The PDK used here is ASAP7 with modified .lib files: the timing, capacitance and power values were changed, while the .lef, .gds and wire RC files are unchanged. All results below are for the modified .lib, and differ from what the original PDK gives.

### config.mk
export PLATFORM = asap7
export DESIGN_NAME = demux5_buf
export DESIGN_NICKNAME = d
export VERILOG_FILES = /design/src/rtl/demux5_buf.sv
export SDC_FILE = /design/constraint.sdc
export NUM_CORES = 1
export LEC_CHECK = 0
export BUFFER_PORTS_ARGS = -buffer_cell BUFx2_ASAP7_75t_R
export CAP_MARGIN = 0
export CELL_PAD_IN_SITES_DETAIL_PLACEMENT = 0
export CELL_PAD_IN_SITES_GLOBAL_PLACEMENT = 1
export CORE_ASPECT_RATIO = 1.25
export CORE_UTILIZATION = 34
export CORNER = TC
export CTS_BUF_LIST = BUFx8_ASAP7_75t_R BUFx16f_ASAP7_75t_R
export DETAILED_ROUTE_END_ITERATION = 8
export PLACE_DENSITY = 0.73
export SLEW_MARGIN = 20
export SYNTH_ARGS = -nofsm -noshare
export SYNTH_HDL_FRONTEND = slang
export SYNTH_SLANG_ARGS = --single-unit
export TC_NLDM_LIB_FILES = /design/modified/asap7sc7p5t_AO_RVT_TT_nldm_211120.lib /design/modified/asap7sc7p5t_INVBUF_RVT_TT_nldm_220122.lib /design/modified/asap7sc7p5t_OA_RVT_TT_nldm_211120.lib /design/modified/asap7sc7p5t_SIMPLE_RVT_TT_nldm_211120.lib /design/modified/asap7sc7p5t_SEQ_RVT_TT_nldm_220123.lib
export TNS_END_PERCENT = 30
### constraint.sdc
# times in ps, capacitances in fF
create_clock -name clk -period 390 [get_ports clk]
set_input_delay 19.5 -clock clk [delete_from_list [all_inputs] [get_ports clk]]
set_output_delay 19.5 -clock clk [all_outputs]
set_load 5 [all_outputs]
### src/rtl/demux5_buf.sv
// Registered 1-to-5 one-hot demultiplexer with single-entry, pass-through-ready port buffers.
// Optional feature macro DEMUX5_SEL_CHECK_EN: illegal selects are dropped and flagged on err.
module demux5_buf #(
  parameter int N = 32
) (
  input  logic         clk,
  input  logic         rst_n,
  input  logic [N-1:0] in_data,
  input  logic [4:0]   in_sel,
  input  logic         in_valid,
  output logic         in_ready,
  output logic [N-1:0] out0_data,
  output logic [N-1:0] out1_data,
  output logic [N-1:0] out2_data,
  output logic [N-1:0] out3_data,
  output logic [N-1:0] out4_data,
  output logic         out0_valid,
  output logic         out1_valid,
  output logic         out2_valid,
  output logic         out3_valid,
  output logic         out4_valid,
  input  logic         out0_ready,
  input  logic         out1_ready,
  input  logic         out2_ready,
  input  logic         out3_ready,
  input  logic         out4_ready,
  output logic         err
);

  logic [4:0]   rdy;
  logic [4:0]   valid_q;
  logic [4:0]   can_load;
  logic [4:0]   load;
  logic [N-1:0] data_q [5];

  assign rdy      = {out4_ready, out3_ready, out2_ready, out1_ready, out0_ready};
  assign can_load = ~valid_q | rdy;

`ifdef DEMUX5_SEL_CHECK_EN
  logic sel_legal;
  logic err_q;

  // Illegal selects are always accepted so a bad producer cannot stall the stream.
  assign sel_legal = $onehot(in_sel);
  assign in_ready  = sel_legal ? |(in_sel & can_load) : 1'b1;
  assign load      = (in_valid && in_ready && sel_legal) ? in_sel : 5'b0;

  always_ff @(posedge clk or negedge rst_n) begin
    if (!rst_n)
      err_q <= 1'b0;
    else if (in_valid && !sel_legal)
      err_q <= 1'b1;
  end

  assign err = err_q;
`else
  // Broadcast waits for every selected port; a zero-hot select is accepted and dropped.
  assign in_ready = &(~in_sel | can_load);
  assign load     = (in_valid && in_ready) ? in_sel : 5'b0;
  assign err      = 1'b0;
`endif

  always_ff @(posedge clk or negedge rst_n) begin
    if (!rst_n) begin
      valid_q <= 5'b0;
      for (int k = 0; k < 5; k++)
        data_q[k] <= '0;
    end else begin
      for (int k = 0; k < 5; k++) begin
        if (load[k]) begin
          data_q[k]  <= in_data;
          valid_q[k] <= 1'b1;
        end else if (rdy[k]) begin
          valid_q[k] <= 1'b0;
        end
      end
    end
  end

  assign out0_data  = data_q[0];
  assign out1_data  = data_q[1];
  assign out2_data  = data_q[2];
  assign out3_data  = data_q[3];
  assign out4_data  = data_q[4];
  assign out0_valid = valid_q[0];
  assign out1_valid = valid_q[1];
  assign out2_valid = valid_q[2];
  assign out3_valid = valid_q[3];
  assign out4_valid = valid_q[4];

endmodule

### asap7_excerpts/config.mk
# From asap7/config.mk (excerpt)
# A value set with ?= is a default, which the design's own settings replace.
export DONT_USE_CELLS          = *x1p*_ASAP7* *xp*_ASAP7*
export DONT_USE_CELLS          += SDF* ICG*
export IO_PLACER_H             ?= M4
export IO_PLACER_V             ?= M5
export PLACE_DENSITY ?= 0.60
export MIN_ROUTING_LAYER       ?= M2
export MIN_CLK_ROUTING_LAYER   ?= M4
export MAX_ROUTING_LAYER       ?= M7
### asap7_excerpts/tech.lef
# From asap7/lef/asap7_tech_1x_201209.lef (excerpt)
LAYER M1
  TYPE ROUTING ;
  DIRECTION VERTICAL ;
  PITCH 0.036 ;
  WIDTH 0.018 ;
END M1
LAYER M2
  TYPE ROUTING ;
  DIRECTION HORIZONTAL ;
  WIDTH 0.018 ;
  PITCH 0.045 0.036 ;
END M2
LAYER M3
  TYPE ROUTING ;
  DIRECTION VERTICAL ;
  PITCH 0.036 ;
  WIDTH 0.018 ;
END M3
LAYER M4
  TYPE ROUTING ;
  DIRECTION HORIZONTAL ;
  PITCH 0.048 ;
  WIDTH 0.024 ;
END M4
LAYER M5
  TYPE ROUTING ;
  DIRECTION VERTICAL ;
  PITCH 0.048 ;
  WIDTH 0.024 ;
END M5
LAYER M6
  TYPE ROUTING ;
  DIRECTION HORIZONTAL ;
  PITCH 0.064 ;
  WIDTH 0.032 ;
END M6
LAYER M7
  TYPE ROUTING ;
  DIRECTION VERTICAL ;
  PITCH 0.064 ;
  WIDTH 0.032 ;
  TYPE ROUTING ;
  DIRECTION VERTICAL ;
END M7
# From asap7/lef/asap7sc7p5t_28_R_1x_220121a.lef (excerpt)
SITE asap7sc7p5t
  CLASS CORE ;
  SIZE 0.054 BY 0.270 ;
END asap7sc7p5t
### asap7_excerpts/setRC.tcl
# From asap7/setRC.tcl (excerpt)
# kohm/um and fF/um, for estimates until the routed wires are extracted.
set_layer_rc -layer M2 -resistance 4.62311E-02 -capacitance 1.84542E-01
set_layer_rc -layer M3 -resistance 3.63251E-02 -capacitance 1.53955E-01
set_layer_rc -layer M4 -resistance 2.03083E-02 -capacitance 1.89434E-01
set_layer_rc -layer M5 -resistance 1.93005E-02 -capacitance 1.71593E-01
set_layer_rc -layer M6 -resistance 1.18619E-02 -capacitance 1.76146E-01
set_layer_rc -layer M7 -resistance 1.25311E-02 -capacitance 1.47030E-01
set_wire_rc -signal -resistance 3.23151E-02 -capacitance 1.73323E-01
set_wire_rc -clock -resistance 5.13971E-02 -capacitance 1.44549E-01
### asap7_excerpts/modified/cells.lib
/* modified .lib (not the original values) */
/* An excerpt, not the whole library; the values are the modified ones that the flow read. Cells:
   for some kinds of gate, the type with the most instances after synthesis of the first run. Some
   cells of the worst setup path after layout of the first run are included. Delay tables are given
   for some arcs of that path, cut to the rows and columns near its slews and loads. Where several
   tables fit an arc's edges, the slowest sets its delay; tables that set no delay on this path are
   left out. The other tables are samples, cut to their first index points. Units and nominal
   conditions, the same in each file, are given once. Other cells, attributes and tables are
   omitted. */
/* /design/modified/asap7sc7p5t_AO_RVT_TT_nldm_211120.lib (modified) */
library (asap7sc7p5t_AO_RVT_TT_nldm_211120) {
  delay_model : table_lookup;
  capacitive_load_unit (1,ff);
  leakage_power_unit : "1pW";
  time_unit : "1ps";
  voltage_unit : "1V";
  input_threshold_pct_fall : 50;
  input_threshold_pct_rise : 50;
  nom_voltage : 0.7;
  output_threshold_pct_fall : 50;
  output_threshold_pct_rise : 50;
  slew_lower_threshold_pct_fall : 10;
  slew_lower_threshold_pct_rise : 10;
  slew_upper_threshold_pct_fall : 90;
  slew_upper_threshold_pct_rise : 90;
  lu_table_template (delay_template_7x7_x1) {
    variable_1 : input_net_transition;
    variable_2 : total_output_net_capacitance;
  }
  cell (AO221x2_ASAP7_75t_R) {
    area : 0.16038;
    leakage_power () {
      value : 117.724;
    }
    pin (Y) {
      direction : output;
      function : "(A1 * A2) + (B1 * B2) + (C)";
    }
    pin (A1) {
      direction : input;
      capacitance : 0.461923;
    }
    pin (A2) {
      direction : input;
      capacitance : 0.428391;
    }
    pin (B1) {
      direction : input;
      capacitance : 0.507208;
    }
    pin (B2) {
      direction : input;
      capacitance : 0.475022;
    }
    pin (C) {
      direction : input;
      capacitance : 0.471657;
    }
  }
  cell (AO222x2_ASAP7_75t_R) {
    area : 0.17496;
    pin (Y) {
      direction : output;
      function : "(A1 * A2) + (B1 * B2) + (C1 * C2)";
      timing () {
        related_pin : "C1";
        timing_sense : positive_unate;
        timing_type : combinational;
        when : "(A1 * !A2 * B1 * !B2 * C2)";
        cell_fall (delay_template_7x7_x1) {
          index_1 ("20, 40, 80");
          index_2 ("1.44, 2.88");
          values ( \
            "52.0794, 57.3695", \
            "59.4804, 64.3928", \
            "72.3554, 77.7598" \
          );
        }
      }
    }
    pin (A1) {
      direction : input;
      capacitance : 0.537;
    }
    pin (A2) {
      direction : input;
      capacitance : 0.504373;
    }
    pin (B1) {
      direction : input;
      capacitance : 0.53351;
    }
    pin (B2) {
      direction : input;
      capacitance : 0.489065;
    }
    pin (C1) {
      direction : input;
      capacitance : 0.577361;
    }
    pin (C2) {
      direction : input;
      capacitance : 0.534871;
    }
  }
}
/* /design/modified/asap7sc7p5t_INVBUF_RVT_TT_nldm_220122.lib (modified) */
library (asap7sc7p5t_INVBUF_RVT_TT_nldm_211120) {
  lu_table_template (delay_template_7x7_x1) {
    variable_1 : input_net_transition;
    variable_2 : total_output_net_capacitance;
  }
  cell (BUFx10_ASAP7_75t_R) {
    area : 0.20412;
    pin (Y) {
      direction : output;
      function : "A";
      timing () {
        related_pin : "A";
        timing_sense : positive_unate;
        timing_type : combinational;
        cell_fall (delay_template_7x7_x1) {
          index_1 ("40, 80");
          index_2 ("46.08, 92.16");
          values ( \
            "68.1664, 89.5744", \
            "83.494, 104.921" \
          );
        }
      }
    }
    pin (A) {
      direction : input;
      capacitance : 1.05004;
    }
  }
  cell (BUFx6f_ASAP7_75t_R) {
    area : 0.1458;
    leakage_power () {
      value : 225.1;
    }
    pin (Y) {
      direction : output;
      function : "A";
    }
    pin (A) {
      direction : input;
      capacitance : 1.0465;
    }
  }
  cell (INVx1_ASAP7_75t_R) {
    area : 0.04374;
    leakage_power () {
      value : 30.6953;
    }
    pin (Y) {
      direction : output;
      function : "!A";
      timing () {
        related_pin : "A";
        timing_sense : negative_unate;
        timing_type : combinational;
        cell_rise (delay_template_7x7_x1) {
          index_1 ("5, 10");
          index_2 ("0.72, 1.44, 2.88");
          values ( \
            "8.08137, 11.5143, 18.2233", \
            "10.1783, 13.5906, 20.2561" \
          );
        }
      }
    }
    pin (A) {
      direction : input;
      capacitance : 0.489743;
    }
  }
}
/* /design/modified/asap7sc7p5t_OA_RVT_TT_nldm_211120.lib (modified) */
library (asap7sc7p5t_OA_RVT_TT_nldm_211120) {
  lu_table_template (delay_template_7x7_x1) {
    variable_1 : input_net_transition;
    variable_2 : total_output_net_capacitance;
  }
  power_lut_template (power_template_7x7_x1) {
    variable_1 : input_transition_time;
    variable_2 : total_output_net_capacitance;
  }
  cell (OA21x2_ASAP7_75t_R) {
    area : 0.10206;
    leakage_power () {
      value : 151.149;
    }
    pin (Y) {
      direction : output;
      function : "(A1 * B) + (A2 * B)";
      timing () {
        related_pin : "B";
        timing_sense : positive_unate;
        timing_type : combinational;
        when : "(A1 * !A2)";
        cell_fall (delay_template_7x7_x1) {
          index_1 ("5, 10, 20");
          index_2 ("1.44, 2.88");
          values ( \
            "24.8561, 29.248", \
            "27.5038, 31.8916", \
            "32.792, 37.1798" \
          );
        }
      }
      internal_power () {
        related_pin : "B";
        when : "(!A1 * A2)";
        rise_power (power_template_7x7_x1) {
          index_1 ("5, 10, 20");
          index_2 ("1.44, 2.88, 5.76");
          values ( \
            "0.295207, 0.309473, 0.323947", \
            "0.288914, 0.302749, 0.317593", \
            "0.281801, 0.288207, 0.304328" \
          );
        }
      }
    }
    pin (A1) {
      direction : input;
      capacitance : 0.510309;
    }
    pin (A2) {
      direction : input;
      capacitance : 0.5381;
    }
    pin (B) {
      direction : input;
      capacitance : 0.526842;
    }
  }
}
/* /design/modified/asap7sc7p5t_SIMPLE_RVT_TT_nldm_211120.lib (modified) */
library (asap7sc7p5t_SIMPLE_RVT_TT_nldm_211120) {
  lu_table_template (delay_template_7x7_x1) {
    variable_1 : input_net_transition;
    variable_2 : total_output_net_capacitance;
  }
  power_lut_template (power_template_7x7_x1) {
    variable_1 : input_transition_time;
    variable_2 : total_output_net_capacitance;
  }
  cell (NAND2x1_ASAP7_75t_R) {
    area : 0.08748;
    leakage_power () {
      value : 69.339;
    }
    pin (Y) {
      direction : output;
      function : "(!A) + (!B)";
      timing () {
        related_pin : "A";
        timing_sense : negative_unate;
        timing_type : combinational;
        cell_rise (delay_template_7x7_x1) {
          index_1 ("5, 10, 20");
          index_2 ("0.72, 1.44, 2.88");
          values ( \
            "16.3958, 21.0793, 30.214", \
            "19.1061, 23.9433, 33.0476", \
            "24.8861, 29.6321, 38.8492" \
          );
        }
      }
    }
    pin (A) {
      direction : input;
      capacitance : 1.109;
    }
    pin (B) {
      direction : input;
      capacitance : 1.10917;
    }
  }
  cell (NOR2x1_ASAP7_75t_R) {
    area : 0.08748;
    leakage_power () {
      value : 63.1884;
    }
    pin (Y) {
      direction : output;
      function : "(!A * !B)";
      timing () {
        related_pin : "B";
        timing_sense : negative_unate;
        timing_type : combinational;
        cell_fall (delay_template_7x7_x1) {
          index_1 ("20, 40");
          index_2 ("0.72, 1.44, 2.88");
          values ( \
            "13.5512, 17.2076, 23.0457", \
            "17.7228, 22.7063, 30.397" \
          );
        }
      }
    }
    pin (A) {
      direction : input;
      capacitance : 0.831129;
    }
    pin (B) {
      direction : input;
      capacitance : 0.844259;
    }
  }
  cell (OR3x1_ASAP7_75t_R) {
    area : 0.08748;
    leakage_power () {
      value : 66.187;
    }
    pin (Y) {
      direction : output;
      function : "(A) + (B) + (C)";
      timing () {
        related_pin : "B";
        timing_sense : positive_unate;
        timing_type : combinational;
        cell_fall (delay_template_7x7_x1) {
          index_1 ("80, 160, 320");
          index_2 ("0.72, 1.44");
          values ( \
            "54.8484, 59.8094", \
            "67.8664, 73.1705", \
            "88.1144, 93.822" \
          );
        }
      }
      internal_power () {
        related_pin : "C";
        rise_power (power_template_7x7_x1) {
          index_1 ("5, 10");
          index_2 ("0.72, 1.44");
          values ( \
            "0.138136, 0.143915", \
            "0.133043, 0.138715" \
          );
        }
      }
    }
    pin (A) {
      direction : input;
      capacitance : 0.591509;
    }
    pin (B) {
      direction : input;
      capacitance : 0.553062;
    }
    pin (C) {
      direction : input;
      capacitance : 0.553348;
    }
  }
  cell (TIEHIx1_ASAP7_75t_R) {
    area : 0.04374;
    leakage_power () {
      value : 0.482258;
    }
    pin (H) {
      direction : output;
      function : "1";
    }
  }
}
/* /design/modified/asap7sc7p5t_SEQ_RVT_TT_nldm_220123.lib (modified) */
library (asap7sc7p5t_SEQ_RVT_TT_nldm_220123) {
  lu_table_template (delay_template_7x7) {
    variable_1 : input_net_transition;
    variable_2 : total_output_net_capacitance;
  }
  power_lut_template (passive_power_template_7x1) {
    variable_1 : input_transition_time;
  }
  cell (DFFASRHQNx1_ASAP7_75t_R) {
    area : 0.37908;
    leakage_power () {
      value : 135.621;
    }
    pin (QN) {
      direction : output;
      function : "IQN";
      timing () {
        related_pin : "CLK";
        timing_sense : non_unate;
        timing_type : rising_edge;
        cell_rise (delay_template_7x7) {
          index_1 ("10, 20");
          index_2 ("1.44, 2.88");
          values ( \
            "64.0152, 73.4034", \
            "67.7251, 77.1033" \
          );
        }
      }
    }
    pin (CLK) {
      direction : input;
      capacitance : 0.384206;
      internal_power () {
        when : "(!D * !RESETN * !SETN * !QN)";
        rise_power (passive_power_template_7x1) {
          index_1 ("5, 10, 20");
          values ( \
            "0.472615, 0.467471, 0.458834" \
          );
        }
      }
    }
    pin (D) {
      direction : input;
      capacitance : 0.466194;
    }
    pin (RESETN) {
      direction : input;
      capacitance : 0.614026;
    }
    pin (SETN) {
      direction : input;
      capacitance : 0.895944;
    }
    ff (IQN,IQNN) {
      clear : "!SETN";
      clocked_on : "CLK";
      next_state : "!D";
      preset : "!RESETN";
    }
  }
}
Results with the modified .lib:
# ---- The excerpt's cells in the synthesized netlist of the first run
# cell n area_um2
set synth_cells_by_type {}
lappend synth_cells_by_type {INVx1 166 7.261}
lappend synth_cells_by_type {DFFASRHQNx1 165 62.548}
lappend synth_cells_by_type {OA21x2 160 16.330}
lappend synth_cells_by_type {OR3x1 160 13.997}
lappend synth_cells_by_type {BUFx6f 18 2.624}
lappend synth_cells_by_type {NOR2x1 7 0.612}
lappend synth_cells_by_type {NAND2x1 5 0.437}
lappend synth_cells_by_type {AO221x2 3 0.481}
lappend synth_cells_by_type {AO222x2 1 0.175}
lappend synth_cells_by_type {TIEHIx1 1 0.044}
lappend synth_cells_by_type {{other types (9)} 44 5.001}
lappend synth_cells_by_type {total 730 109.510}

# ---- Slew, load and delay along the final worst setup path of the first run
# With extracted wires. A load is pins plus wire; the timer also models wire resistance, so a delay can differ from the table's value at that load.
dict set report layout_path_start {
  kind {register -> register}
  launch_clock_arrival_ps 105.4
}
# cell arc edges input_wire_delay_ps input_transition_ps fanout load_fF cell_delay_ps t_out_ps
set layout_path_arcs {}
lappend layout_path_arcs {DFFASRHQNx1 {CLK to QN} {rise to rise} 0.0 18.3 2 1.86 69.8 175.2}
lappend layout_path_arcs {NOR2x1 {B to Y} {rise to fall} 0.2 33.6 2 1.49 21.1 196.6}
lappend layout_path_arcs {AO222x2 {C1 to Y} {fall to fall} 0.2 21.8 3 1.96 54.6 251.4}
lappend layout_path_arcs {BUFx3 {A to Y} {fall to fall} 0.1 21.3 9 10.58 44.8 296.3}
lappend layout_path_arcs {BUFx10 {A to Y} {fall to fall} 1.7 40.9 79 56.33 60.4 358.5}
lappend layout_path_arcs {OR3x1 {B to Y} {fall to fall} 26.6 107.6 1 0.73 59.4 444.5}
lappend layout_path_arcs {OA21x2 {B to Y} {fall to fall} 0.1 18.2 1 0.54 29.1 473.6}
dict set report layout_capture {
  arrival_ps 473.7
  required_ps 483.8
  setup_slack_ps 10.1
}

Results with the modified .lib:
==> results of run 1 <==
power by group through the flow:
stage / Combinational (mW) / Sequential (mW) / Clock, mW
2_1_floorplan: 0.629 / 1.17 / 0
3_3_place_gp: 0.846 / 1.17 / 0
3_5_place_dp: 0.847 / 1.17 / 0
4_1_cts: 0.861 / 1.15 / 0.599
5_1_grt: 0.886 / 1.16 / 0.616
6_report: 0.855 / 1.15 / 0.594
cell type report:
cell class | instances | share of cell area (%)
tie | 166 | 5.06
multi-input combinational | 347 | 23.3
tap | 148 | 3.01
sequential | 165 | 43.6
clock buffer | 18 | 3.82
timing repair buffer | 285 | 15.2
inverter | 166 | 5.07
clock inverter | 14 | 0.895
worst min-delay path, stage by stage:
cell,delay (ps)
BUFx2,18
BUFx2,23
NOR2x1,26
OR2x2,39
routing by layer:
layer | share of wire, % | track usage [%]
M7 | 0 | 0
M6 | 0 | 0
M5 | 3.9 | 2.87
M4 | 10 | 3.54
M3 | 49 | 18.1
M2 | 37 | 19.9
worst max-delay path by stage:
| stage | from | endpoint | slack (ps) | cells past startpoint |
|---|---|---|---|---|
| 6_report | valid_q[3] | out3_data[0] | 10 | 6 |
| 5_1_grt | valid_q[3] | out3_data[0] | 3 | 6 |
| 4_1_cts | valid_q[3] | in_ready | 3 | 6 |
| 3_5_place_dp | valid_q[2] | out0_data[16] | 33 | 5 |
| 3_3_place_gp | valid_q[3] | out1_data[18] | 34 | 5 |
| 2_1_floorplan | valid_q[2] | out0_data[0] | 84 | 6 |
flip-flops by register name, indices dropped and copies added, names as in the netlist:
name,count
out0_data,32
out3_data,32
valid_q,5
out2_data,32
out1_data,32
out4_data,32
cell families (layout without fill, tap and decap cells):
kind of cell	count (synthesis)	after routing	share of synthesized area, %
buf+inv	216	483	12.3
simple gates	180	180	14.6
compound gates	167	167	15.9
flops	165	165	57.1
other cells	2	166	0.0799
per-stage QoR:
step | util [%] | area (um^2)
floorplan | - | 117
global placement | 41.6 | 133
detailed placement | 41.6 | 133
CTS | 44.9 | 143
global route | 44.9 | 143
finish | 44.9 | 143
layout by cell type, fill, tap and decap left out, drive strengths merged:
cell type  netlist  layout
INV            166     179
DFFASRHQN      165     165
CKINVDC          0       1
TIELO            1       1
TIEHI            1     165
OR3            160     160
AO221            6       6
NAND2            5       5
OR2              5       5
AO222            1       1
NOR2            10      10
BUF             50     303
OA21           160     160
timing repair:
| item | in CTS | in global routing |
|---|---|---|
| setup buffers | 2 | 0 |
| setup endpoints to repair | 1 | 97 |
| pin swaps | 1 | 3 |
| resized for setup | 3 | 6 |
| endpoints found under the hold margin | 205 | 0 |
| hold buffers | 47 | 0 |
==> flow_summary_export.csv, run 1 <==
group,metric,value,unit
outcome,status,"completed",
detailed_routing,wl_m3,1450,um
detailed_routing,drt_iter0_markers,170,
die,start_util,34.3,%
pwr,power_frac_comb,32.8,%
synth,yosysMostFrequentCell,"INVx1",
timing,finClkSkew,10.8,ps
synth,yosysTopAreaCellShare,57.1,%
min_path,min_to,"valid_q[1]",
clock_tree,clockBufferDepth,2,
pwr,p_seq_share,44.3,%
die,fp.dieW,18.1,um
detailed_routing,route.detailed.drc,0,
timing,fin_ws,10.1,ps
pwr,p_int,1.93,mW
timing,worst_slew_pin_slew,216,ps
pwr,leakage,59.5,nW
synth,ys_seq_area_share,57.1,%
placed_design,dp_worst_setup_slack,32.5,ps
synth,ys_top_cells_by_area,"DFFASRHQNx1 (57%), OA21x2 (15%), OR3x1 (13%), INVx1 (6.6%), BUFx6f (2.4%)",
pwr,p_sw_share,25.7,%
detailed_routing,ant_nets,0,
die,die-height,22.1,um
grt,grt_usage,9.03,%
die,rows,74,
clock_tree,root_buffer,"BUFx8",
setup_path,path_cells,"NOR2x1 > AO222x2 > BUFx3 > BUFx10 > OR3x1 > OA21x2",
cells_and_area,areaGrowthSynthToFinish,30.9,%
timing,slew_violations,0,
clock_tree,clock_latency,108,ps
setup_path,crit_fanout,79,
timing,fmax,2630,MHz
detailed_routing,wl,2980,um
synth,ys_ff_latch,165,
timing,hold_violations,0,
setup_path,slowest_delay,70,ps
clock_tree,cts_sinks,165,
min_path,min_path_cells,4,
setup_path,required,484,ps
setup_path,reg2reg_to,"out3_data[0]",
timing,holdWs,4.85,ps
grt,overflow,0,
placed_design,hpwl,2080,um
die,die_area,398,um^2
detailed_routing,routed-via-count,8446,
synth,ys_warn_count,1,
die,num_io_pins,212,
setup_path,crit_buf_inv,2,
clock_tree,clkSlewWorstSetupHoldPaths,18,ps
placed_design,io_buffer_count,210,
cells_and_area,fillCellCount,1676,
setup_path,critPathKind,"flop to flop",
timing,fin_crit_sh,97.4,%
min_path,min_from,"out1_ready",
die,fp.coreArea,319,um^2
setup_path,rr_worst_depth,6,
detailed_routing,drt-m2-wl,1110,um
cells_and_area,regArea,62.5,um^2
timing,setup-violations-final,0,
min_path,hold_path.class,"input port to flop",
pwr,p_per_area,18200,mW/mm^2
setup_path,rr_startpoint,"valid_q[3]",
timing,fin_crit,380,ps
detailed_routing,via_per_inst,6.45,
pwr,vdd_drop_max,6900,uV
grt,grt_pass1_wl,4360,um
setup_path,worst_ep_arrival_time,474,ps
synth,synthFlopType,"DFFASRHQNx1",
timing,slew_headroom,32.6,%
detailed_routing,wire_per_inst,2.28,um
cells_and_area,drive_above_1_share,42.0,%
pwr,pwr-share-clk,22.8,%
synth,synthesis.area,110,um^2
synth,syn_inst,730,
setup_path,critical_path.top_delay_family,"buffers and inverters",
cells_and_area,multi_input_area,33.4,um^2
timing,rsz0062_at_grt,"no",
clock_tree,htree_levels,4,
pwr,net-switching-power,0.670,mW
cells_and_area,num_antenna_cells,0,
synth,synth-async-reset-ratio,100,%
synth,syn_area_per_cell,0.150,um^2
setup_path,start_kind,"flop",
synth,yosys-top-cells-count,"INVx1 (166), DFFASRHQNx1 (165), OA21x2 (160), OR3x1 (160), BUFx6f (18)",
run,drv_cap,0,
setup_path,cp-end-kind,"flop",
grt,grt_pass1_vias,7416,
timing,fin_setup_tns,0,ps
placed_design,gp_congestion,0.551,
setup_path,critical_path.slowest_cell,"DFFASRHQNx1",
setup_path,rrSetupSlack,10,ps
cells_and_area,final_cells,1309,
synth,yosysUniqueCellTypes,19,
clock_tree,cts_tree,"done",
detailed_routing,first_pass_iters,5,
detailed_routing,wl_m4,299,um
pwr,total_power,2.60,mW
grt,grt_max_degree,80,
placed_design,dp.cells,1229,
synth,yosysTopAreaCell,"DFFASRHQNx1",
clock_tree,cts_buffers,17,
cells_and_area,nets,1193,
No activity file was read; power rests on OpenSTA's default activity.
==> run 2: changes to the inputs <==
CORE_UTILIZATION = 40   (was 34)
GPL_TIMING_DRIVEN = 1   (was unset)
PLACE_DENSITY = 0.83   (was 0.73)
Results with the modified .lib:
==> flow_summary_export.csv, run 2 (same netlist as run 1, synthesis figures left out) <==
group,metric,value,unit
outcome,status,"completed",
setup_path,rrSetupSlack,8,ps
timing,worst_slew_pin_slew,170,ps
detailed_routing,route.detailed.drc,0,
setup_path,start_kind,"flop",
detailed_routing,wl,2890,um
detailed_routing,via_per_inst,6.54,
die,rows,68,
clock_tree,clock_latency,105,ps
cells_and_area,finish.utilization,53.1,%
timing,rsz0062_at_grt,"no",
grt,overflow,0,
pwr,leakage,59.7,nW
setup_path,cp-end-kind,"flop",
detailed_routing,first_pass_iters,4,
clock_tree,clkSlewWorstSetupHoldPaths,20,ps
clock_tree,cts_sinks,165,
timing,fmax,2620,MHz
detailed_routing,wl_m4,347,um
cells_and_area,multi_input_area,33.4,um^2
grt,grt_pass1_wl,4340,um
setup_path,rr_worst_depth,6,
clock_tree,htree_levels,4,
pwr,p_per_area,18200,mW/mm^2
cells_and_area,final_common_cell,"BUFx2",
detailed_routing,wire_per_inst,2.23,um
timing,fin_crit,382,ps
die,fp.dieW,16.8,um
setup_path,crit_fanout,76,
cells_and_area,final_cell_area,144,um^2
setup_path,path_cells,"NOR2x1 > AO222x2 > BUFx6f > BUFx12f > OR3x1 > OA21x2",
timing,slew_headroom,46.9,%
detailed_routing,drt_iter0_markers,156,
placed_design,placed_area,132,um^2
clock_tree,clockBufferDepth,2,
cells_and_area,num_antenna_cells,0,
setup_path,critical_path.top_delay_family,"compound AO/OA/AOI/OAI gates",
detailed_routing,routed-via-count,8475,
die,die-height,20.5,um
setup_path,critical_path.slowest_cell,"DFFASRHQNx1",
placed_design,gp_congestion,0.570,
setup_path,slowest_delay,71,ps
timing,hold_violations,0,
die,fp.coreArea,271,um^2
timing,setup-violations-final,0,
clock_tree,root_buffer,"BUFx8",
setup_path,rr_startpoint,"valid_q[2]",
cells_and_area,fillCellCount,1455,
cells_and_area,areaGrowthSynthToFinish,31.3,%
setup_path,worst_ep_arrival_time,475,ps
run,drv_cap,0,
detailed_routing,ant_nets,0,
timing,fin_crit_sh,98.0,%
pwr,vdd_drop_max,5670,uV
grt,grt_pass1_vias,7775,
cells_and_area,final_cell_mix,"BUFx2 (254), INVx1 (167), DFFASRHQNx1 (165), TIEHIx1 (165)",
timing,slew_violations,0,
setup_path,critPathKind,"flop to flop",
setup_path,crit_buf_inv,2,
detailed_routing,wl_m3,1410,um
cells_and_area,regArea,62.5,um^2
setup_path,reg2reg_to,"out2_data[13]",
die,num_io_pins,212,
die,die_area,344,um^2
clock_tree,cts_tree,"done",
detailed_routing,drt-m2-wl,1010,um
timing,finClkSkew,9.69,ps
cells_and_area,drive_above_1_share,42.0,%
grt,grt_usage,10.2,%
placed_design,io_buffer_count,210,
die,start_util,40.5,%
timing,fin_setup_tns,0,ps
pwr,total_power,2.62,mW
min_path,hold_path.class,"input port to asynchronous set/reset pin",
placed_design,hpwl,2000,um
cells_and_area,nets,1192,
clock_tree,cts_buffers,17,
setup_path,required,482,ps
grt,grt_max_degree,77,
run 2: per-layer routing:
metal | GRT usage [%] | vias up
M3 | 20.6 | 678
M4 | 3.82 | 131
M1 | - | 2993
M7 | 0 | -
M2 | 22.6 | 4671
M5 | 2.84 | 2
M6 | 0 | 0
run 2: final cells by class:
| type | instances | share of cell area [%] |
|---|---|---|
| Sequential cell | 165 | 43.5 |
| Multi-Input combinational cell | 347 | 23.2 |
| Timing Repair Buffer | 284 | 15.1 |
| Inverter | 166 | 5.05 |
| Tie cell | 166 | 5.05 |
| Clock buffer | 17 | 3.69 |
| Tap cell | 136 | 2.76 |
| Clock inverter | 15 | 1.61 |
run 2: how the worst max path moves through the flow:
stage / cells after the start / to / start / slack, ps
after floorplan: 6 / out0_data[0] / valid_q[2] / 84
after global placement: 5 / out4_data[21] / valid_q[2] / 30
after detailed placement: 5 / out1_data[17] / valid_q[2] / 23
after CTS: 5 / in_ready / valid_q[2] / 14
after global routing: 5 / in_ready / valid_q[2] / 3
final: 6 / out2_data[13] / valid_q[2] / 8
run 2: power by group:
part           leakage, nW  switching [mW]  internal (mW)  total, mW
Combinational         39.4           0.446          0.407      0.854
Clock                 5.73           0.207          0.402      0.609
Sequential            14.5          0.0308           1.12       1.15
run 2: timing repair:
| action | CTS | global route |
|---|---|---|
| hold endpoints to repair | 234 | 0 |
| setup endpoints to repair | 1 | 34 |
| hold buffers | 46 | 0 |
| pin swaps | 1 | 1 |
| setup buffers | 2 | 0 |
run 2: per-stage QoR:
stage / cells / setup WS, ps / hold WS [ps]
final: 1296 / 7.70 / 1.98
after CTS: 1296 / 13.5 / 1.02
after global placement: 1216 / 30.2 / 51.8
after detailed placement: 1216 / 22.7 / 52.2
after floorplan: 894 / 83.8 / -3.78
after global routing: 1296 / 3.42 / 1.73
run 2: tightest hold or removal path, cell delays in order:
cell and delay, ps:
BUFx2 17, BUFx2 22, BUFx5 35, BUFx3 44
==> run 3: changes to the inputs <==
HOLD_SLACK_MARGIN = 5.0   (was unset)
MAX_ROUTING_LAYER = M5   (was unset)
Results with the modified .lib:
==> flow_summary_export.csv, run 3 (same netlist as run 1, synthesis figures left out) <==
group,metric,value,unit
pwr,p_int,1.94,mW
timing,fmax,2690,MHz
detailed_routing,wire_per_inst,2.22,um
min_path,min_path_cells,4,
grt,grt_pass1_wl,4290,um
placed_design,hpwl,2000,um
setup_path,start_kind,"flop",
die,rows,68,
grt,grt_max_degree,75,
timing,fin_crit_sh,95.4,%
timing,fin_setup_tns,0,ps
grt,grt_pass1_vias,7762,
detailed_routing,first_pass_iters,4,
detailed_routing,drt_iter0_markers,167,
detailed_routing,routed-via-count,8442,
grt,overflow,0,
clock_tree,htree_levels,4,
cells_and_area,areaGrowthSynthToFinish,30.6,%
clock_tree,clkSlewWorstSetupHoldPaths,20,ps
min_path,min_to,"out1_data[12]",
pwr,net-switching-power,0.668,mW
timing,rsz0062_at_grt,"no",
setup_path,required,371,ps
die,die_area,344,um^2
placed_design,gp_congestion,0.604,
setup_path,critPathKind,"flop to primary output",
grt,grt_usage,13.2,%
cells_and_area,fillCellCount,1445,
detailed_routing,wl_m3,1420,um
timing,hold_violations,0,
outcome,status,"completed",
cells_and_area,drive_above_1_share,42.0,%
cells_and_area,num_antenna_cells,0,
min_path,hold_path.class,"input port to flop",
die,die-height,20.5,um
timing,slew_headroom,36.7,%
setup_path,cp-end-kind,"primary output",
timing,slew_violations,0,
cells_and_area,nets,1193,
timing,finClkSkew,11.1,ps
setup_path,rrSetupSlack,24,ps
detailed_routing,route.top_layer_used,"M5",
pwr,p_sw_share,25.6,%
pwr,power_frac_comb,32.7,%
detailed_routing,via_per_inst,6.51,
timing,fin_crit,372,ps
cells_and_area,final_cell_mix,"BUFx2 (256), INVx1 (167), DFFASRHQNx1 (165), TIEHIx1 (165)",
clock_tree,clockBufferDepth,2,
setup_path,crit_fanout,2,
die,start_util,40.5,%
timing,worst_slew_pin_slew,202,ps
die,num_io_pins,212,
clock_tree,root_buffer,"BUFx8",
detailed_routing,wl_m4,294,um
pwr,vdd_drop_max,5290,uV
pwr,p_seq_share,44.3,%
setup_path,rr_startpoint,"valid_q[4]",
detailed_routing,drt-m2-wl,1040,um
die,fp.coreArea,271,um^2
run,drv_cap,0,
clock_tree,cts_tree,"done",
timing,setup-violations-final,0,
cells_and_area,final_common_cell,"BUFx2",
setup_path,worst_ep_arrival_time,353,ps
die,fp.dieW,16.8,um
min_path,min_from,"in_data[12]",
detailed_routing,ant_nets,0,
cells_and_area,finish.utilization,52.8,%
clock_tree,clock_latency,107,ps
setup_path,rr_worst_depth,6,
placed_design,io_buffer_count,210,
clock_tree,cts_buffers,17,
pwr,leakage,59.4,nW
pwr,pwr-share-clk,23.1,%
detailed_routing,route.detailed.drc,0,
detailed_routing,wl,2870,um
setup_path,reg2reg_to,"out3_data[17]",
clock_tree,cts_sinks,165,
pwr,p_per_area,18200,mW/mm^2
==> run 3: worst max-delay path: stages (launching register included) <==
cell	delay [ps]
DFFASRHQNx1	71
NOR2x1	22
AO222x2	58
AO221x1	42
INVx1	12
BUFx2	39
==> run 3: how the worst max path moves through the flow <==
stage               start             to  slack [ps]  cells past startpoint
6_report       valid_q[4]       in_ready          18                      5
2_1_floorplan  valid_q[2]   out0_data[0]          84                      6
5_1_grt        valid_q[3]       in_ready           8                      5
3_3_place_gp   valid_q[2]  out0_data[30]          36                      5
4_1_cts        valid_q[2]       in_ready          20                      5
3_5_place_dp   valid_q[0]  out0_data[29]          33                      4
==> run 3: cell type report <==
| class | count | area (um^2) | area share [%] |
|---|---|---|---|
| Tap cell | 136 | 3.97 | 2.77 |
| Timing Repair Buffer | 285 | 21.8 | 15.2 |
| Sequential cell | 165 | 62.5 | 43.7 |
| Clock inverter | 13 | 1.20 | 0.836 |
| Inverter | 166 | 7.26 | 5.08 |
| Tie cell | 166 | 7.26 | 5.08 |
| Clock buffer | 19 | 5.66 | 3.95 |
| Multi-Input combinational cell | 347 | 33.4 | 23.3 |
==> run 3: routing by layer <==
metal  vias up  track usage [%]
M5           0             2.83
M3         609             20.6
M1        2995                -
M7           -                -
M6           0                -
M2        4720             22.9
M4         118             3.24
==> run 3: stage by stage <==
step / hold slack (ps) / instances / total power, mW / worst slack, ps / area [um^2]
floorplan: -3.78 / 894 / 1.80 / 83.8 / 117
global placement: 54.8 / 1216 / 2.01 / 35.6 / 132
detailed placement: 55.1 / 1216 / 2.02 / 33.1 / 132
CTS: 8.05 / 1297 / 2.61 / 20.2 / 143
global route: 5.45 / 1297 / 2.66 / 7.84 / 143
finish: 8.24 / 1297 / 2.61 / 17.9 / 143
==> run 3: timing repair <==
action                                 4_1_cts  5_1_grt
cloned                                       0        0
setup endpoints to repair                    1       19
endpoints found under the hold margin      239        0
setup buffers                                1        0
pin swaps                                    1        1
hold buffers                                48        0
==> run 3: power by group through the flow <==
stage          clock (mW)  combinational, mW  sequential, mW
6_report            0.601              0.853            1.15
5_1_grt             0.620              0.882            1.16
4_1_cts             0.603              0.856            1.16
3_5_place_dp            0              0.842            1.17
3_3_place_gp            0              0.841            1.17
2_1_floorplan           0              0.629            1.17
